`config.mk`:
```
export PLATFORM = asap7
export DESIGN_NAME = iob_cfg_loader
export DESIGN_NICKNAME = d
export VERILOG_FILES = /design/src/rtl/iob_cfg_loader.sv
export SDC_FILE = /design/constraint.sdc
export NUM_CORES = 1
export LEC_CHECK = 0
export ABC_AREA = 1
export ABC_CLOCK_PERIOD_IN_PS = 227
export BUFFER_PORTS_ARGS = -buffer_cell BUFx2_ASAP7_75t_R
export CORE_MARGIN = 1
export CORE_UTILIZATION = 55
export CORNER = TC
export CTS_BUF_LIST = BUFx8_ASAP7_75t_R
export DETAILED_ROUTE_END_ITERATION = 16
export GPL_TIMING_DRIVEN = 0
export PLACE_DENSITY = 0.88
export SLEW_MARGIN = 20
export SYNTH_ARGS = -nofsm -noshare
export SYNTH_HDL_FRONTEND = slang
export SYNTH_SLANG_ARGS = --single-unit
```
`constraint.sdc`:
```
# times in ps, capacitances in fF
create_clock -name IOCLK -period 227 [get_ports IOCLK]
set_clock_uncertainty 15 [all_clocks]
set_input_delay 34.05 -clock IOCLK [delete_from_list [all_inputs] [get_ports IOCLK]]
set_output_delay 34.05 -clock IOCLK [all_outputs]
set_load 5 [all_outputs]
```
`src/rtl/iob_cfg_loader.sv`:
```
// Serial IO-block configuration loader: sync hunt, 3-bit-per-IOB payload capture, check, atomic commit.
// Build option: define IOB_CFG_CRC_EN for an 8-bit CRC-8 check field instead of 1-bit even parity.
module iob_cfg_loader #(
  parameter int unsigned NUM_IOB   = 4,
  parameter logic [7:0]  SYNC_WORD = 8'hA5
) (
  input  logic                 IOCLK,
  input  logic                 RSTN,
  input  logic                 START,
  input  logic                 DIN,
  input  logic                 DVALID,
  output logic [2*NUM_IOB-1:0] TSMUX_CFG,
  output logic [NUM_IOB-1:0]   DORREG_CFG,
  output logic                 BUSY,
  output logic                 CFG_DONE,
  output logic                 CFG_ERR
);

  localparam int unsigned PAY_BITS = 3 * NUM_IOB;
`ifdef IOB_CFG_CRC_EN
  localparam int unsigned CHK_BITS = 8;
`else
  localparam int unsigned CHK_BITS = 1;
`endif
  localparam int unsigned CNT_W = $clog2(PAY_BITS + CHK_BITS);

  // EVAL is the single cycle between the last check bit and the registered verdict.
  typedef enum logic [2:0] {IDLE, HUNT, PAYLOAD, CHECK, EVAL} state_t;

  state_t                 state, state_n;
  logic [7:0]             window, window_n;
  logic [CNT_W-1:0]       cnt, cnt_n;
  logic [PAY_BITS-1:0]    shadow, shadow_n;
  logic [CHK_BITS-1:0]    acc, acc_n;
  logic [2*NUM_IOB-1:0]   tsmux_n, ts_sh;
  logic [NUM_IOB-1:0]     dorreg_n, dr_sh;
  logic                   busy_n, done_n, err_n;
  logic [7:0]             win_shift;
  logic                   pass;
`ifdef IOB_CFG_CRC_EN
  logic [7:0]             rx, rx_n;
  logic                   crc_fb;
`endif

  // Shadow holds the first payload bit at its MSB; unpack into per-IOB fields.
  for (genvar g = 0; g < NUM_IOB; g++) begin : g_map
    assign ts_sh[2*g+1] = shadow[PAY_BITS-1-3*g];
    assign ts_sh[2*g]   = shadow[PAY_BITS-2-3*g];
    assign dr_sh[g]     = shadow[PAY_BITS-3-3*g];
  end

  always_ff @(posedge IOCLK or negedge RSTN) begin
    if (!RSTN) begin
      state      <= IDLE;
      window     <= '0;
      cnt        <= '0;
      shadow     <= '0;
      acc        <= '0;
      TSMUX_CFG  <= '0;
      DORREG_CFG <= '0;
      BUSY       <= 1'b0;
      CFG_DONE   <= 1'b0;
      CFG_ERR    <= 1'b0;
`ifdef IOB_CFG_CRC_EN
      rx         <= '0;
`endif
    end else begin
      state      <= state_n;
      window     <= window_n;
      cnt        <= cnt_n;
      shadow     <= shadow_n;
      acc        <= acc_n;
      TSMUX_CFG  <= tsmux_n;
      DORREG_CFG <= dorreg_n;
      BUSY       <= busy_n;
      CFG_DONE   <= done_n;
      CFG_ERR    <= err_n;
`ifdef IOB_CFG_CRC_EN
      rx         <= rx_n;
`endif
    end
  end

  always_comb begin
    state_n   = state;
    window_n  = window;
    cnt_n     = cnt;
    shadow_n  = shadow;
    acc_n     = acc;
    tsmux_n   = TSMUX_CFG;
    dorreg_n  = DORREG_CFG;
    done_n    = CFG_DONE;
    err_n     = CFG_ERR;
    win_shift = {window[6:0], DIN};
`ifdef IOB_CFG_CRC_EN
    rx_n      = rx;
    crc_fb    = acc[7] ^ DIN;
    pass      = (rx == acc);
`else
    pass      = (acc == '0);
`endif

    case (state)
      IDLE: ;
      HUNT: begin
        if (DVALID) begin
          window_n = win_shift;
          if (win_shift == SYNC_WORD) begin
            state_n = PAYLOAD;
            cnt_n   = '0;
          end
        end
      end
      PAYLOAD: begin
        if (DVALID) begin
          shadow_n = {shadow[PAY_BITS-2:0], DIN};
`ifdef IOB_CFG_CRC_EN
          acc_n    = {acc[6:0], 1'b0} ^ (crc_fb ? 8'h07 : 8'h00);
`else
          acc_n    = acc ^ DIN;
`endif
          cnt_n    = cnt + CNT_W'(1);
          if (cnt == CNT_W'(PAY_BITS - 1)) begin
            state_n = CHECK;
            cnt_n   = '0;
          end
        end
      end
      CHECK: begin
        if (DVALID) begin
`ifdef IOB_CFG_CRC_EN
          rx_n  = {rx[6:0], DIN};
`else
          acc_n = acc ^ DIN;
`endif
          cnt_n = cnt + CNT_W'(1);
          if (cnt == CNT_W'(CHK_BITS - 1)) begin
            state_n = EVAL;
            cnt_n   = '0;
          end
        end
      end
      EVAL: begin
        if (pass) begin
          tsmux_n  = ts_sh;
          dorreg_n = dr_sh;
          done_n   = 1'b1;
          err_n    = 1'b0;
        end else begin
          done_n   = 1'b0;
          err_n    = 1'b1;
        end
        state_n = IDLE;
      end
      default: state_n = IDLE;
    endcase

    // Re-arm wins over everything except a commit already due this edge.
    if (START) begin
      state_n  = HUNT;
      window_n = '0;
      cnt_n    = '0;
      shadow_n = '0;
      acc_n    = '0;
      done_n   = 1'b0;
      err_n    = 1'b0;
`ifdef IOB_CFG_CRC_EN
      rx_n     = '0;
`endif
    end

    busy_n = (state_n != IDLE);
  end

endmodule
```
==> flow_metrics.py <==
metrics = {
    "sta": {
        "worst_pin_slew_ps": 182,
        "finalSetupViolCount": 33,
        "tns_ps": -420,
        "slew_violations": 0,
        "fin_ws_ps": -16.6,
        "min_period_over_period_pct": 107,
        "relSlewSlack_pct": 43.2,
        "fmax_ghz": 4.10,
        "finalCriticalPeriod_ps": 244,
        "hold_viol": 0,
        "rsz0062_at_grt": "true",
    },
    "yosys": {
        "synth_comb_area_leader": "simple AND/OR/NAND/NOR gates",
        "synth_ff_type": "DFFASRHQNx1",
        "yosysWarnings": 1,
        "syn_inst": 217,
        "ys_seq_area_share_pct": 50.0,
        "ys_types": 31,
        "yosys.area_share.simple_pct": 20.8,
        "synth_xor_area_share_pct": 0.504,
        "synth_seq_cells": 42,
        "synth_fa_ha_area_share_pct": 0,
        "synthArstFlopShare_pct": 100,
        "syn_area_um2": 31.8,
        "synth-compound-area-share_pct": 19.0,
        "synth.avg_cell_area_um2": 0.147,
    },
    "routing": {
        "drtIter0Drc": 16,
        "vias_per_cell": 6.23,
        "wl_m3_um": 287,
        "firstDrtPassIters": 2,
        "wl_m4_um": 64,
        "wl_per_cell_um": 1.61,
        "num_vias": 2229,
        "wl_um": 577,
        "antenna_left": 0,
        "wl_m2_um": 212,
        "drc": 0,
    },
    "die": {
        "ioPinCount": 20,
        "dieArea_um2": 92.3,
        "die_x_um": 9.61,
        "core_um2": 55.1,
        "dieHeight_um": 9.61,
        "rows": 27,
        "start_util_pct": 57.8,
    },
    "cells_and_area": {
        "area_growth_pct": 27.9,
        "final_cell_area_um2": 40.7,
        "diodes": 0,
        "drive_above_1_share_pct": 33.2,
        "nets": 308,
        "nFillCells": 241,
        "finalNonFillerCells": 358,
    },
    "outcome": {
        "violations": "negative setup slack",
        "outcome": "finished with violations",
    },
    "placement": {
        "gp_congestion": 0.542,
        "dpl_worst_slack_ps": -39.6,
        "portBuffers": 18,
        "placed_area_um2": 36.6,
        "hpwl_um": 365,
        "place_inst": 330,
    },
    "critical_path": {
        "criticalPathCategory": "reg -> reg",
        "worstPathCellList": "INVx4 > NOR2x2 > AND3x4 > BUFx4f > AND3x1 > AO21x1",
        "crit_family": "simple AND/OR/NAND/NOR gates",
        "start_kind": "register",
        "crit_required_ps": 243,
        "cp_num_buf_inv": 2,
        "cp-end-kind": "register",
        "slowest_delay_ps": 75,
        "crit_arrival_ps": 259,
        "cp_max_fo": 4,
        "cp_slowest_cell": "DFFASRHQNx1",
    },
    "cts": {
        "cts_buffer_depth": 2,
        "numCtsBuffers": 5,
        "cts_max_level": 2,
        "cts_sinks": 42,
        "clk-insertion-delay-late_ps": 50,
        "cts_tree": "done",
        "cts-root-buf": "BUFx8",
        "clk_pin_slew_worst_paths_ps": 19,
    },
    "grt": {
        "overflow": 0,
        "grt_max_degree": 43,
        "grt_usage_pct": 8.06,
        "grt_pass1_wl_um": 926,
        "grt_pass1_vias": 1988,
    },
    "job": {
        "drv_cap": 0,
    },
    "power": {
        "vdd_drop_max_v": 0.00366,
        "leakage_nw": 34.9,
        "power_density_nw_per_um2": 7440,
        "power.total_uw": 303,
    },
    "hold_path": {
        "hold_class": "in -> reg",
    },
}
-- power breakdown --
part	internal (mW)	switching (mW)	leakage (nW)	total [mW]
combinational	0.00521	0.0204	27.5	0.0257
sequential	0.122	0.000884	6.03	0.123
clock	0.0791	0.0751	1.37	0.154
total	0.207	0.0964	34.9	0.303
-- path summary, 6_finish.rpt --
path | from | endpoint | slack (ps) | cells after the start
max in group asynchronous | RSTN | shadow[0] | 158 | 1
min in group asynchronous | RSTN | window[0] | 2 | 1
worst max-delay path | state[2] | shadow[0] | -17 | 6
worst min register to register | window[6] | window[6] | 44 | 1
worst min-delay path | START | CFG_DONE | 0.4 | 3
worst max register to register | state[2] | shadow[0] | -17 | 6
-- through the flow --
step	util [%]	hold WS, ps
6_report	73.9	0.410
5_1_grt	73.9	0.786
3_3_place_gp	66.4	35.4
2_1_floorplan	-	-2.11
3_5_place_dp	66.4	35.9
4_1_cts	72.2	0.234
-- state kept, by name, indices dropped and copies added, names as in the netlist --
register	count
BUSY	1
CFG_DONE	1
CFG_ERR	1
DORREG_CFG	4
TSMUX_CFG	8
acc	1
cnt	4
shadow	12
state	3
window	7
-- metal layers --
metal,global-route usage (%),share of wire (%)
M2,18.6,37
M3,16.1,50
M4,2.60,11
M5,2.10,2.3
M6,0,0
M7,0,0
-- Yosys cell counts, types with 3 or more instances --
cell	count	share of area (%)
AO21x2	16	5.1
NOR2x2	4	1.8
AOI21x1	5	1.8
AND3x1	16	4.4
INVx1	41	5.6
OAI22x1	7	3.2
NAND2x2	3	1.4
DFFASRHQNx1	42	50
NAND2x1	15	4.1
NOR2x1	17	4.7
BUFx6f	3	1.4
OAI21x1	15	5.5
AO21x1	11	3.0
-- repair_timing --
| item | CTS | global route |
|---|---|---|
| resized for setup | 14 | 12 |
| hold buffers | 2 | 0 |
| gates cloned | 2 | 0 |
| endpoints found under the setup margin | 39 | 39 |
| setup buffers | 14 | 2 |
| pin swaps | 13 | 7 |
| endpoints found under the hold margin | 3 | 0 |
-- logic make-up after synthesis --
logic type | count (synthesis)
simple gates | 66
compound gates | 55
buf+inv | 52
flops | 42
xor+xnor | 1
other cells | 1
-- tightest hold or removal path, delay by kind of cell --
kind                   cells  cell delay [ps]
AOI/OAI and AO/OA          1                9
buffers and inverters      2               34
-- area by class of cell --
class | instances | area, µm² | share of cell area, %
Clock inverter | 3 | 0.190 | 0.465
Inverter | 46 | 2.23 | 5.48
Tie cell | 42 | 1.84 | 4.51
Multi-Input combinational cell | 122 | 13.6 | 33.3
Clock buffer | 5 | 0.875 | 2.15
Sequential cell | 42 | 15.9 | 39.1
Timing Repair Buffer | 38 | 3.62 | 8.88
Tap cell | 54 | 1.57 | 3.87
Buffer | 6 | 0.919 | 2.26
-- cell usage in the layout, fill, tap and decap left out, types with 2 or more instances in the layout --
cell type and instances:
OAI21x1 15, AND3x4 2, DFFASRHQNx1 42, BUFx8 5
TIEHIx1 42, INVx3 4, INVx1 38, BUFx2 21
NAND2x1 12, AND3x1 16, NOR2x1 10, INVx4 2
BUFx6f 13, INVx2 5, OAI22x1 7, NOR2x2 11
BUFx4f 2, OR2x2 2, BUFx3 7, AO21x1 11
NAND2x2 6, AO21x2 16, AOI21x1 5
No activity file was read; power rests on OpenSTA's default activity.
